### src/rtl/fsk_demodulator.sv
// fsk_demodulator
//   Receive side of the 2-FSK link. The line toggles every HALF_FAST clk for a
//   mark (1) and every HALF_SLOW clk for a space (0). The line is synchronised,
//   the spacing between consecutive edges is measured, and each run is
//   classified against THRESH. A small IDLE/ACQ/LOCKED FSM qualifies the
//   stream before recovered bits are released.
//
// Ports
//   clk    : system clock
//   rst    : synchronous active-high reset
//   din    : modulated FSK line (asynchronous to clk phase)
//   dout   : recovered bit, holds the last legal classification
//   valid  : one-cycle pulse when dout is updated
//   locked : high while the FSM is in LOCKED
//   err    : one-cycle pulse on an illegal run or on loss of signal
//
// Build option
//   FSK_DEMOD_TOLERANT_EN : when defined, LOCKED survives one isolated bad run
//                           (err still pulses); a second consecutive bad run
//                           drops to ACQ.

module fsk_demodulator #(
   parameter int HALF_FAST = 4,
   parameter int HALF_SLOW = 8,
   parameter int THRESH    = 6,
   parameter int MIN_RUN   = 2,
   parameter int MAX_RUN   = 12,
   parameter int LOCK_CNT  = 2,
   parameter int CNT_W     = 5
) (
   input  logic clk,
   input  logic rst,
   input  logic din,
   output logic dout,
   output logic valid,
   output logic locked,
   output logic err
);

   localparam int MATCH_W = $clog2(LOCK_CNT + 1);

   localparam logic [CNT_W-1:0]   CNT_SAT = CNT_W'(MAX_RUN + 1);
   localparam logic [CNT_W-1:0]   CNT_MAX = CNT_W'(MAX_RUN);
   localparam logic [CNT_W-1:0]   CNT_MIN = CNT_W'(MIN_RUN);
   localparam logic [CNT_W-1:0]   CNT_THR = CNT_W'(THRESH);
   localparam logic [MATCH_W-1:0] MATCH_LOCK = MATCH_W'(LOCK_CNT);

   // Reject configurations where the nominal periods would not classify
   // cleanly or the run counter cannot hold the saturation value.
   if (!(HALF_FAST >= MIN_RUN && HALF_FAST < THRESH &&
         HALF_SLOW >= THRESH  && HALF_SLOW <= MAX_RUN &&
         MIN_RUN >= 1 && LOCK_CNT >= 1 &&
         (MAX_RUN + 1) < (1 << CNT_W))) begin : g_bad_cfg
      $error("fsk_demodulator: inconsistent parameter set");
   end

   typedef enum logic [1:0] {
      IDLE   = 2'd0,
      ACQ    = 2'd1,
      LOCKED = 2'd2
   } state_t;

   state_t               state, state_n;
   logic                 s1, s2, s3;
   logic [CNT_W-1:0]     cnt;
   logic [MATCH_W-1:0]   match, match_n;
   logic                 dout_n, valid_n, locked_n, err_n;
   logic                 din_edge, run_good, run_bit, timeout;
`ifdef FSK_DEMOD_TOLERANT_EN
   logic                 tol, tol_n;
`endif

   // s1/s2 form the synchroniser; s3 is the previous synchronised sample.
   assign din_edge = s2 ^ s3;

   // cnt holds the current run length L whenever an edge is seen.
   assign run_good = (cnt >= CNT_MIN) && (cnt <= CNT_MAX);
   assign run_bit  = (cnt < CNT_THR);
   // Fires only on the MAX_RUN -> MAX_RUN+1 step, so once per saturation;
   // an edge in the same cycle wins because it reloads the counter.
   assign timeout  = !din_edge && (cnt == CNT_MAX);

   always_ff @(posedge clk) begin
      if (rst) begin
         s1 <= 1'b0;
         s2 <= 1'b0;
         s3 <= 1'b0;
         cnt <= CNT_SAT;
      end else begin
         s1 <= din;
         s2 <= s1;
         s3 <= s2;
         if (din_edge) begin
            cnt <= CNT_W'(1);
         end else if (cnt != CNT_SAT) begin
            cnt <= cnt + CNT_W'(1);
         end
      end
   end

   always_ff @(posedge clk) begin
      if (rst) begin
         state  <= IDLE;
         match  <= '0;
         dout   <= 1'b0;
         valid  <= 1'b0;
         locked <= 1'b0;
         err    <= 1'b0;
`ifdef FSK_DEMOD_TOLERANT_EN
         tol    <= 1'b0;
`endif
      end else begin
         state  <= state_n;
         match  <= match_n;
         dout   <= dout_n;
         valid  <= valid_n;
         locked <= locked_n;
         err    <= err_n;
`ifdef FSK_DEMOD_TOLERANT_EN
         tol    <= tol_n;
`endif
      end
   end

   always_comb begin
      state_n  = state;
      match_n  = match;
      dout_n   = dout;
      valid_n  = 1'b0;
      locked_n = locked;
      err_n    = 1'b0;
`ifdef FSK_DEMOD_TOLERANT_EN
      tol_n    = tol;
`endif

      unique case (state)
         IDLE: begin
            // The first edge only opens a run; its length is meaningless.
            if (din_edge) begin
               state_n = ACQ;
               match_n = '0;
            end
         end

         ACQ: begin
            if (din_edge) begin
               if (run_good) begin
                  if (match + MATCH_W'(1) == MATCH_LOCK) begin
                     // The run that completes acquisition is also delivered.
                     state_n  = LOCKED;
                     locked_n = 1'b1;
                     match_n  = '0;
                     dout_n   = run_bit;
                     valid_n  = 1'b1;
                  end else begin
                     match_n = match + MATCH_W'(1);
                  end
               end else begin
                  err_n   = 1'b1;
                  match_n = '0;
               end
            end else if (timeout) begin
               err_n   = 1'b1;
               match_n = '0;
               state_n = IDLE;
            end
         end

         LOCKED: begin
            if (din_edge) begin
               if (run_good) begin
                  dout_n  = run_bit;
                  valid_n = 1'b1;
`ifdef FSK_DEMOD_TOLERANT_EN
                  tol_n   = 1'b0;
`endif
               end else begin
                  err_n = 1'b1;
`ifdef FSK_DEMOD_TOLERANT_EN
                  if (!tol) begin
                     tol_n = 1'b1;
                  end else begin
                     tol_n    = 1'b0;
                     state_n  = ACQ;
                     locked_n = 1'b0;
                     match_n  = '0;
                  end
`else
                  state_n  = ACQ;
                  locked_n = 1'b0;
                  match_n  = '0;
`endif
               end
            end else if (timeout) begin
               err_n    = 1'b1;
               locked_n = 1'b0;
               match_n  = '0;
               state_n  = IDLE;
`ifdef FSK_DEMOD_TOLERANT_EN
               tol_n    = 1'b0;
`endif
            end
         end

         default: begin
            state_n  = IDLE;
            match_n  = '0;
            locked_n = 1'b0;
         end
      endcase
   end

endmodule

### config.mk
export PLATFORM = ihp-sg13g2
export DESIGN_NAME = fsk_demodulator
export DESIGN_NICKNAME = d
export VERILOG_FILES = /design/src/rtl/fsk_demodulator.sv
export SDC_FILE = /design/constraint.sdc
export NUM_CORES = 1
export LEC_CHECK = 0
export ABC_AREA = 0
export BUFFER_PORTS_ARGS = -buffer_cell sg13g2_buf_1
export CAP_MARGIN = 40
export CORE_AREA = 22 22 85 88
export CTS_BUF_LIST = sg13g2_buf_8
export DETAILED_ROUTE_END_ITERATION = 10
export DIE_AREA = 0 0 107 110
export HOLD_SLACK_MARGIN = 0.08
export SLEW_MARGIN = 10
export SYNTH_ARGS = -nofsm -noshare
export SYNTH_HDL_FRONTEND = slang
export SYNTH_SLANG_ARGS = --single-unit
export TNS_END_PERCENT = 30
### constraint.sdc
create_clock -name clk -period 2.26 [get_ports clk]
set_input_delay 0.113 -clock clk [delete_from_list [all_inputs] [get_ports clk]]
set_output_delay 0.113 -clock clk [all_outputs]
set_load 0.01 [all_outputs]
==> impl_metrics.json, run 1 <==
{
  "clkTransAtPathRegs_ps": 20,
  "clkPwrFrac": 0.304,
  "worst-path-max-fanout": 5,
  "placed_cells": 108,
  "maxCapViolations": 0,
  "worstSetupEndpointType": "flop",
  "fmax_mhz": 859,
  "period_share": 0.515,
  "die_w_um": 107,
  "cts_sinks": 16,
  "die_area_um2": 11800,
  "cts_setup_buffers": 0,
  "hold_slack_ps": 121,
  "grt_max_degree": 9,
  "tritoncts": "done",
  "cts.hold.buffers_added": 0,
  "cts_buffer_depth": 2,
  "min_period_ps": 1160,
  "leakagePower_uw": 0.148,
  "grt_pass1_wl_mm": 3.28,
  "yosys_warnings": 1,
  "gr-usage-metal3": 0.0436,
  "layout_common_cells": "dfrbpq_1, tiehi, buf_1",
  "hp-class": "input pin to flop",
  "clockRootBuffer": "buf_8",
  "fin_tns_setup_ps": 0,
  "grt_use_metal2": 0.0637,
  "fin_total_pwr_uw": 767,
  "p_seq_frac": 0.562,
  "worst-setup-path-type": "flop to flop",
  "relSlewSlack": 0.880,
  "h-tree-depth": 2,
  "layout-area-overhead-vs-synth_pct": 14.6,
  "fanout_violations": 0,
  "syn_inst": 88,
  "die_h_um": 110,
  "n_tap_cell": 0,
  "fill_cells": 261,
  "synth_area_leader_cell": "dfrbpq_1",
  "grt_pass1_vias": 605,
  "drcViolationCount": 0,
  "start_util": 0.377,
  "worst_setup_path_start_kind": "flop",
  "utilization": 0.432,
  "combPwrFrac": 0.134,
  "finClkSkew_ps": 0.580,
  "required_ps": 2270,
  "fin_nets": 118,
  "final-hold-violation-count": 0,
  "grt_usage": 0.0263,
  "rsz0062_at_grt": "false",
  "drtIter0Drc": 37,
  "seq_area_frac_synth": 0.514,
  "netSwitchingFraction": 0.189,
  "syn_avg_cell_area_um2": 17.3,
  "firstDrtPassIters": 4,
  "fp-row-count": 17,
  "place_hpwl_mm": 1.54,
  "synthTopCellsByArea": "dfrbpq_1, a21oi_1, o21ai_1",
  "io_buffer_count": 6,
  "vdd_drop_max_mv": 1.63,
  "gr-total-overflow": 0,
  "cell_internal_pwr_uw": 622,
  "top_usage_layer": "Metal2",
  "outcome": "complete, no violations",
  "n_antenna_cell": 0,
  "wl_per_cell_um": 17.1,
  "worstMarginPinSlew_ps": 300,
  "cts_buffers": 5,
  "power_switching_uw": 145,
  "fin_cells": 113,
  "yosysUniqueCellTypes": 28,
  "via_count": 615,
  "antenna_found_initial": 0,
  "core_um2": 4040,
  "gp_congestion": 0.464,
  "wl_mm": 1.94,
  "final_layout_size_suffix_gt1_frac": 0.0796,
  "drt-vias-per-instance": 5.44,
  "gr-usage-metal4": 0,
  "ant_nets": 0,
  "arrival_ps": 1180,
  "insertion_delay_ps": 140,
  "num_io_pins": 7,
  "power_density_nw_per_um2": 439,
  "synth_top_area_frac": 0.514,
  "ctsResizeCount": 0,
  "setup_violations": 0,
  "slew_violations": 0,
  "ys_seq_elements": 16,
  "synthesis.area_um2": 1520
}
## metal layers
metal	routed length, µm	up-vias
Metal4	47	0
Metal2	1020	253
Metal1	-	348
Metal5	0	-
Metal3	873	14
## registers in the layout, summed over array words and instances (netlist names)
name and count:
cnt 5, dout 1, err 1, locked 1
match 2, s1 1, s2 1, s3 1
state 2, valid 1
## through the flow
stage | instance area, µm² | worst slack (ps)
2_1_floorplan | 1630 | 1200
3_3_place_gp | 1630 | 1120
3_5_place_dp | 1630 | 1120
4_1_cts | 1750 | 1110
5_1_grt | 1750 | 1010
6_report | 1750 | 1100
## path summary, 6_finish.rpt
kind | start | to | slack [ps] | depth (start not counted)
setup / recovery | cnt[3]$_SDFFE_PP1P_ | match[0]$_SDFFE_PP0P_ | 1100 | 5
hold / removal | din | s1$_SDFF_PP0_ | 120 | 2
setup reg to reg | cnt[3]$_SDFFE_PP1P_ | match[0]$_SDFFE_PP0P_ | 1100 | 5
hold reg to reg | s1$_SDFF_PP0_ | s2$_SDFF_PP0_ | 260 | 1
## cells by family (layout without fill, tap and decap cells)
family	count (synthesis)	after routing	share of synthesized area
buffers and inverters	8	18	0.0595
AND/OR/NAND/NOR	38	38	0.236
flip-flops	16	16	0.514
multiplexers	1	1	0.0119
other	1	16	0.00476
XOR/XNOR	5	5	0.0476
AO/OA/AOI/OAI	19	19	0.126
## critical path: stages (launching register included)
cell	delay [ps]
dfrbpq_1	220
nand3b_1	190
nor3_1	290
a21oi_1	130
a22oi_1	150
nor3_2	60
## cell usage after synthesis
cell type and instances:
xor2_1 1, and2_1 5, or2_1 1, inv_1 4, nor2b_1 4, a221oi_1 2, nand3_1 3, buf_8 2
or3_2 1, a21oi_1 7, nor3_2 2, o21ai_1 7, tiehi 1, xnor2_1 4, nor3_1 3, buf_4 1
dfrbpq_1 16, a21o_1 2, or3_1 1, nor4_1 2, nand2b_1 4, a22oi_1 1, nand2_1 4, nand3b_1 1
nand2_2 1, mux2_1 1, buf_1 1, nor2_1 6
## layout make-up
class / count / area (µm²) / area share
clock buffer: 5 / 118 / 0.0675
tie: 16 / 116 / 0.0665
sequential: 16 / 784 / 0.449
inverter: 4 / 21.8 / 0.0125
multi-input combinational: 63 / 642 / 0.368
timing repair buffer: 9 / 65.3 / 0.0374
## power groups by stage
stage	registers, µW	clock network, µW	logic (µW)
2_1_floorplan	430	0	99.4
3_3_place_gp	433	0	102
3_5_place_dp	434	0	102
4_1_cts	431	239	102
5_1_grt	434	251	116
6_report	431	233	103
Power figures use the tool's default switching activity.
==> inputs of run 2 (changes only) <==
==> constraint.sdc (replaced) <==
create_clock -name clk -period 1.15 [get_ports clk]
set_input_delay 0.0575 -clock clk [delete_from_list [all_inputs] [get_ports clk]]
set_output_delay 0.0575 -clock clk [all_outputs]
set_load 0.01 [all_outputs]
==> run 2 against run 1 <==
  * Clock-buffer cell count unchanged
  * Fmax up 5.9%
  * First-iteration DRC count rose by 68%
  * Critical endpoint unchanged
  * Highest routed layer unchanged
==> impl_metrics.json, run 2 (synthesized netlist as in run 1, its figures left out) <==
{
  "outcome": "complete, no violations",
  "die_area_um2": 11800,
  "wl_mm": 2.19,
  "drcViolationCount": 0,
  "grt_pass1_vias": 607,
  "worst_setup_path_start_kind": "flop",
  "start_util": 0.377,
  "reg2reg_depth": 5,
  "top_regs": "cnt: 5 flops, match: 2 flops, state: 2 flops",
  "utilization": 0.446,
  "netSwitchingFraction": 0.198,
  "relSlewSlack": 0.905,
  "ant_nets": 0,
  "firstDrtPassIters": 4,
  "fmax_mhz": 910,
  "hold_slack_ps": 154,
  "wl_per_cell_um": 18.4,
  "n_tap_cell": 0,
  "hp-class": "input pin to flop",
  "cp-startpoint": "cnt[1]$_SDFFE_PP0P_",
  "drtIter0Drc": 62,
  "worst-setup-path-type": "flop to flop",
  "fp-row-count": 17,
  "clkPwrFrac": 0.302,
  "io_buffer_count": 6,
  "final-hold-violation-count": 0,
  "vdd_drop_max_mv": 7.48,
  "gr-total-overflow": 0,
  "clockRootBuffer": "buf_8",
  "cts_buffer_depth": 2,
  "antenna_found_initial": 0,
  "finalInstanceArea_um2": 1800,
  "cell_internal_pwr_uw": 1240,
  "leakagePower_uw": 0.144,
  "p_seq_frac": 0.547,
  "pre_cts_slack_ps": 70.1,
  "layout-area-overhead-vs-synth_pct": 18.2,
  "combPwrFrac": 0.152,
  "multiInputGateArea_um2": 644,
  "n_antenna_cell": 0,
  "drt-vias-per-instance": 5.18,
  "fanout_violations": 0,
  "worstMarginPinSlew_ps": 239,
  "via_count": 616,
  "grt_pass1_wl_mm": 3.42,
  "die_h_um": 110,
  "required_ps": 1160,
  "power_density_nw_per_um2": 859,
  "num_io_pins": 7,
  "fin_total_pwr_uw": 1550,
  "maxCapViolations": 0,
  "setup.worst_path.end": "match[0]$_SDFFE_PP0P_",
  "grt_max_degree": 9,
  "setup_violations": 0,
  "final_layout_size_suffix_gt1_frac": 0.0840,
  "regMostFlops": "cnt",
  "grt_usage": 0.0274,
  "r2r_setup_slack_ps": 50,
  "setup_slack_ps": 51.4,
  "min_period_ps": 1100,
  "arrival_ps": 1110,
  "fill_cells": 266,
  "slew_violations": 0,
  "place_hpwl_mm": 1.60,
  "core_um2": 4040,
  "fin_nets": 124,
  "place_area_um2": 1650,
  "insertion_delay_ps": 140,
  "die_w_um": 107,
  "clkTransAtPathRegs_ps": 20,
  "worst-path-max-fanout": 7,
  "largest_register_ffs": 5,
  "worstReg2RegStart": "cnt[1]$_SDFFE_PP0P_",
  "layout_common_cells": "dfrbpq_1, tiehi, buf_1",
  "finClkSkew_ps": 2.17,
  "worstSetupEndpointType": "flop",
  "tritoncts": "done",
  "cts_buffers": 5,
  "period_share": 0.955,
  "register_area_um2": 784,
  "cts_sinks": 16,
  "power_switching_uw": 307,
  "h-tree-depth": 2,
  "rr_endpoint": "match[0]$_SDFFE_PP0P_",
  "gp_congestion": 0.465
}
[run 2: cell count changes in the layout (fill, tap and decap cells not counted)]
| cell | delta |
|---|---|
| and2_1 | -1 |
| dlygate4sd3_1 | +1 |
| buf_1 | +5 |
| and2_2 | +1 |
[run 2: routing by layer]
| layer | global-route usage | wire length [µm] |
|---|---|---|
| Metal3 | 0.0452 | 972 |
| Metal2 | 0.0666 | 1210 |
| Metal5 | 0 | 0 |
| Metal4 | 0 | 5 |
[run 2: cell type report]
| type | count | share of cell area |
|---|---|---|
| Sequential cell | 16 | 0.435 |
| Tie cell | 16 | 0.0645 |
| Timing Repair Buffer | 15 | 0.0655 |
| Multi-Input combinational cell | 63 | 0.358 |
| Clock buffer | 5 | 0.0655 |
| Inverter | 4 | 0.0121 |
[run 2: worst min-delay path by stage]
stage	slack, ps	from	cells after the start	to
2_1_floorplan	150	din	1	s1$_SDFF_PP0_
3_3_place_gp	210	din	2	s1$_SDFF_PP0_
3_5_place_dp	210	din	2	s1$_SDFF_PP0_
4_1_cts	150	rst	2	valid$_SDFF_PP0_
5_1_grt	190	rst	2	valid$_SDFF_PP0_
6_report	150	rst	2	valid$_SDFF_PP0_
[run 2: metrics by stage]
step                      setup TNS [ps]  instances
after CTS                              0        117
after global routing               -90.1        119
after floorplan                        0        103
after detailed placement               0        111
after global placement                 0        111
final                                  0        119
[run 2: what timing repair did]
item | CTS | global route
hold buffers | 1 | 0
hold endpoints to repair | 1 | 0
setup endpoints to repair | 0 | 5
setup buffers | 0 | 2
gates resized for setup | 0 | 1
[run 2: power by group through the flow]
stage / logic, µW / clock network [µW] / registers (µW)
2_1_floorplan: 195 / 0 / 845
3_3_place_gp: 210 / 0 / 850
3_5_place_dp: 214 / 0 / 853
4_1_cts: 217 / 477 / 847
5_1_grt: 263 / 499 / 854
6_report: 235 / 467 / 847
[run 2: critical path, stage by stage, from the launching register on]
cell      delay, ps
dfrbpq_1        230
inv_1           100
a221oi_1        220
and2_2          200
a22oi_1         130
nor3_2           90
==> inputs of run 3 (changes only) <==
--- a/config.mk
+++ b/config.mk
@@ -8,11 +8,14 @@
 export ABC_AREA = 0
 export BUFFER_PORTS_ARGS = -buffer_cell sg13g2_buf_1
 export CAP_MARGIN = 40
+export CELL_PAD_IN_SITES_DETAIL_PLACEMENT = 0
+export CELL_PAD_IN_SITES_GLOBAL_PLACEMENT = 1
 export CORE_AREA = 22 22 85 88
 export CTS_BUF_LIST = sg13g2_buf_8
 export DETAILED_ROUTE_END_ITERATION = 10
 export DIE_AREA = 0 0 107 110
 export HOLD_SLACK_MARGIN = 0.08
+export PLACE_DENSITY_LB_ADDON = 0.1
 export SLEW_MARGIN = 10
 export SYNTH_ARGS = -nofsm -noshare
 export SYNTH_HDL_FRONTEND = slang
==> run 3 against run 2 <==
  * Via count rose by 4.2%
  * Final cell count increased by 1.7%
  * Critical path depth increased by 1
  * Non-clock buffer count grew 2
  * Fmax grew 5.0%
  * Combinational power is essentially flat
  * Die area did not move
  * Core utilization increased by 0.45 points
==> impl_metrics.json, run 3 (synthesized netlist as in run 1, its figures left out) <==
{
  "fanout_violations": 0,
  "worstSetupEndpointType": "flop",
  "gp_congestion": 0.464,
  "outcome": "complete, no violations",
  "worst_setup_path_start_kind": "flop",
  "firstDrtPassIters": 4,
  "reg2reg_depth": 6,
  "arrival_ps": 1040,
  "min_to": "state[0]$_SDFFE_PP0P_",
  "min-delay-start": "rst",
  "fmax_mhz": 956,
  "die_w_um": 107,
  "worst-path-max-fanout": 5,
  "drtIter0Drc": 24,
  "worst-setup-path-type": "flop to flop",
  "fill_cells": 254,
  "final_layout_size_suffix_gt1_frac": 0.0992,
  "maxCapViolations": 0,
  "worstMarginPinSlew_ps": 240,
  "ant_nets": 0,
  "io_buffer_count": 6,
  "layout-area-overhead-vs-synth_pct": 19.4,
  "wl_metal3_mm": 1.00,
  "cp_top_family": "simple AND/OR/NAND/NOR gates",
  "insertion_delay_ps": 140,
  "path_cells": "and2_1 -> a221oi_1 -> buf_1 -> buf_1 -> or3_2 -> a221oi_1",
  "pre_cts_slack_ps": 30.2,
  "slew_violations": 0,
  "vdd_drop_max_mv": 5.00,
  "metal2_length_mm": 1.22,
  "cts_sinks": 16,
  "layout_common_cells": "tiehi, buf_1, dfrbpq_1",
  "fin_cells": 121,
  "clockRootBuffer": "buf_8",
  "min_period_ps": 1050,
  "top_regs": "cnt: 5 flops, match: 2 flops, state: 2 flops",
  "grt_max_degree": 9,
  "place_area_um2": 1660,
  "leakagePower_uw": 0.145,
  "tritoncts": "done",
  "fin_total_pwr_uw": 1550,
  "via_count": 642,
  "grt_pass1_vias": 684,
  "start_util": 0.377,
  "drt-vias-per-instance": 5.31,
  "required_ps": 1140,
  "hp-class": "input pin to flop",
  "period_share": 0.910,
  "n_antenna_cell": 0,
  "finalInstanceArea_um2": 1820,
  "r2r_setup_slack_ps": 100,
  "wl_per_cell_um": 18.4,
  "h-tree-depth": 2,
  "fin_nets": 126,
  "antenna_found_initial": 0,
  "power_density_nw_per_um2": 854,
  "setup_slack_ps": 104,
  "critPathSlowestCell": "dfrbpq_1",
  "grt_usage": 0.0315,
  "relSlewSlack": 0.904,
  "num_io_pins": 7,
  "cp.buffers_inverters": 2,
  "whs_path_depth": 2,
  "cts_buffer_depth": 2,
  "grt_pass1_wl_mm": 3.87,
  "wl_mm": 2.23,
  "cp_slowest_stage_delay_ps": 220,
  "cts_buffers": 5,
  "fp-row-count": 17,
  "drcViolationCount": 0,
  "largest_register_ffs": 5,
  "die_area_um2": 11800,
  "worstReg2RegStart": "cnt[2]$_SDFFE_PP1P_",
  "clkTransAtPathRegs_ps": 20,
  "wl_metal4_um": 8,
  "gr-total-overflow": 0,
  "die_h_um": 110,
  "rr_endpoint": "state[0]$_SDFFE_PP0P_",
  "core_um2": 4040,
  "n_tap_cell": 0,
  "regMostFlops": "cnt",
  "placed_cells": 112,
  "place_hpwl_mm": 1.71,
  "setup_violations": 0,
  "final-hold-violation-count": 0,
  "finClkSkew_ps": 1.07
}
run 3: cell types whose count changed in the layout (fill, tap and decap cells not counted):
cell      before  now
inv_1          4    3
dfrbpq_2       0    1
dfrbpq_1      16   15
inv_2          0    1
buf_1         14   16
run 3: cell type report:
class                      instances  area, µm²  share of cell area
sequential                        16        786               0.432
clock buffer                       5        118              0.0648
multi-input combinational         63        644               0.354
timing repair buffer              17        132              0.0728
tie                               16        116              0.0638
inverter                           4       23.6              0.0130
run 3: routing by layer:
metal | global-route usage | part of all wire
Metal2 | 0.0780 | 0.55
Metal3 | 0.0510 | 0.45
Metal4 | 0 | 0.0036
Metal5 | 0 | 0
run 3: per-stage QoR:
stage	TNS [ps]	utilization	hold WS, ps
2_1_floorplan	0	-	148
3_3_place_gp	0	0.410	210
3_5_place_dp	0	0.410	209
4_1_cts	0	0.444	129
5_1_grt	-1.10	0.450	157
6_report	0	0.450	131
run 3: worst max-delay path by stage:
stage | startpoint | endpoint | slack, ps | cells after the start
after floorplan | cnt[0]$_SDFFE_PP1P_ | match[0]$_SDFFE_PP0P_ | 90 | 7
after CTS | cnt[1]$_SDFFE_PP0P_ | match[1]$_SDFFE_PP0P_ | 20 | 5
final | cnt[2]$_SDFFE_PP1P_ | state[0]$_SDFFE_PP0P_ | 100 | 6
after global placement | cnt[1]$_SDFFE_PP0P_ | match[0]$_SDFFE_PP0P_ | 100 | 5
after detailed placement | cnt[1]$_SDFFE_PP0P_ | match[0]$_SDFFE_PP0P_ | 30 | 5
after global routing | cnt[2]$_SDFFE_PP1P_ | state[0]$_SDFFE_PP0P_ | -1 | 6
run 3: report_power, final:
part	total (µW)	internal [µW]	switching (µW)
clock network	466	319	147
logic	234	113	121
registers	855	816	39.3
total	1550	1250	307
run 3: timing repair:
action,4_1_cts,5_1_grt
setup buffers,0,3
resized for setup,0,3
hold buffers,1,0
endpoints found under the setup margin,0,6
endpoints found under the hold margin,1,0
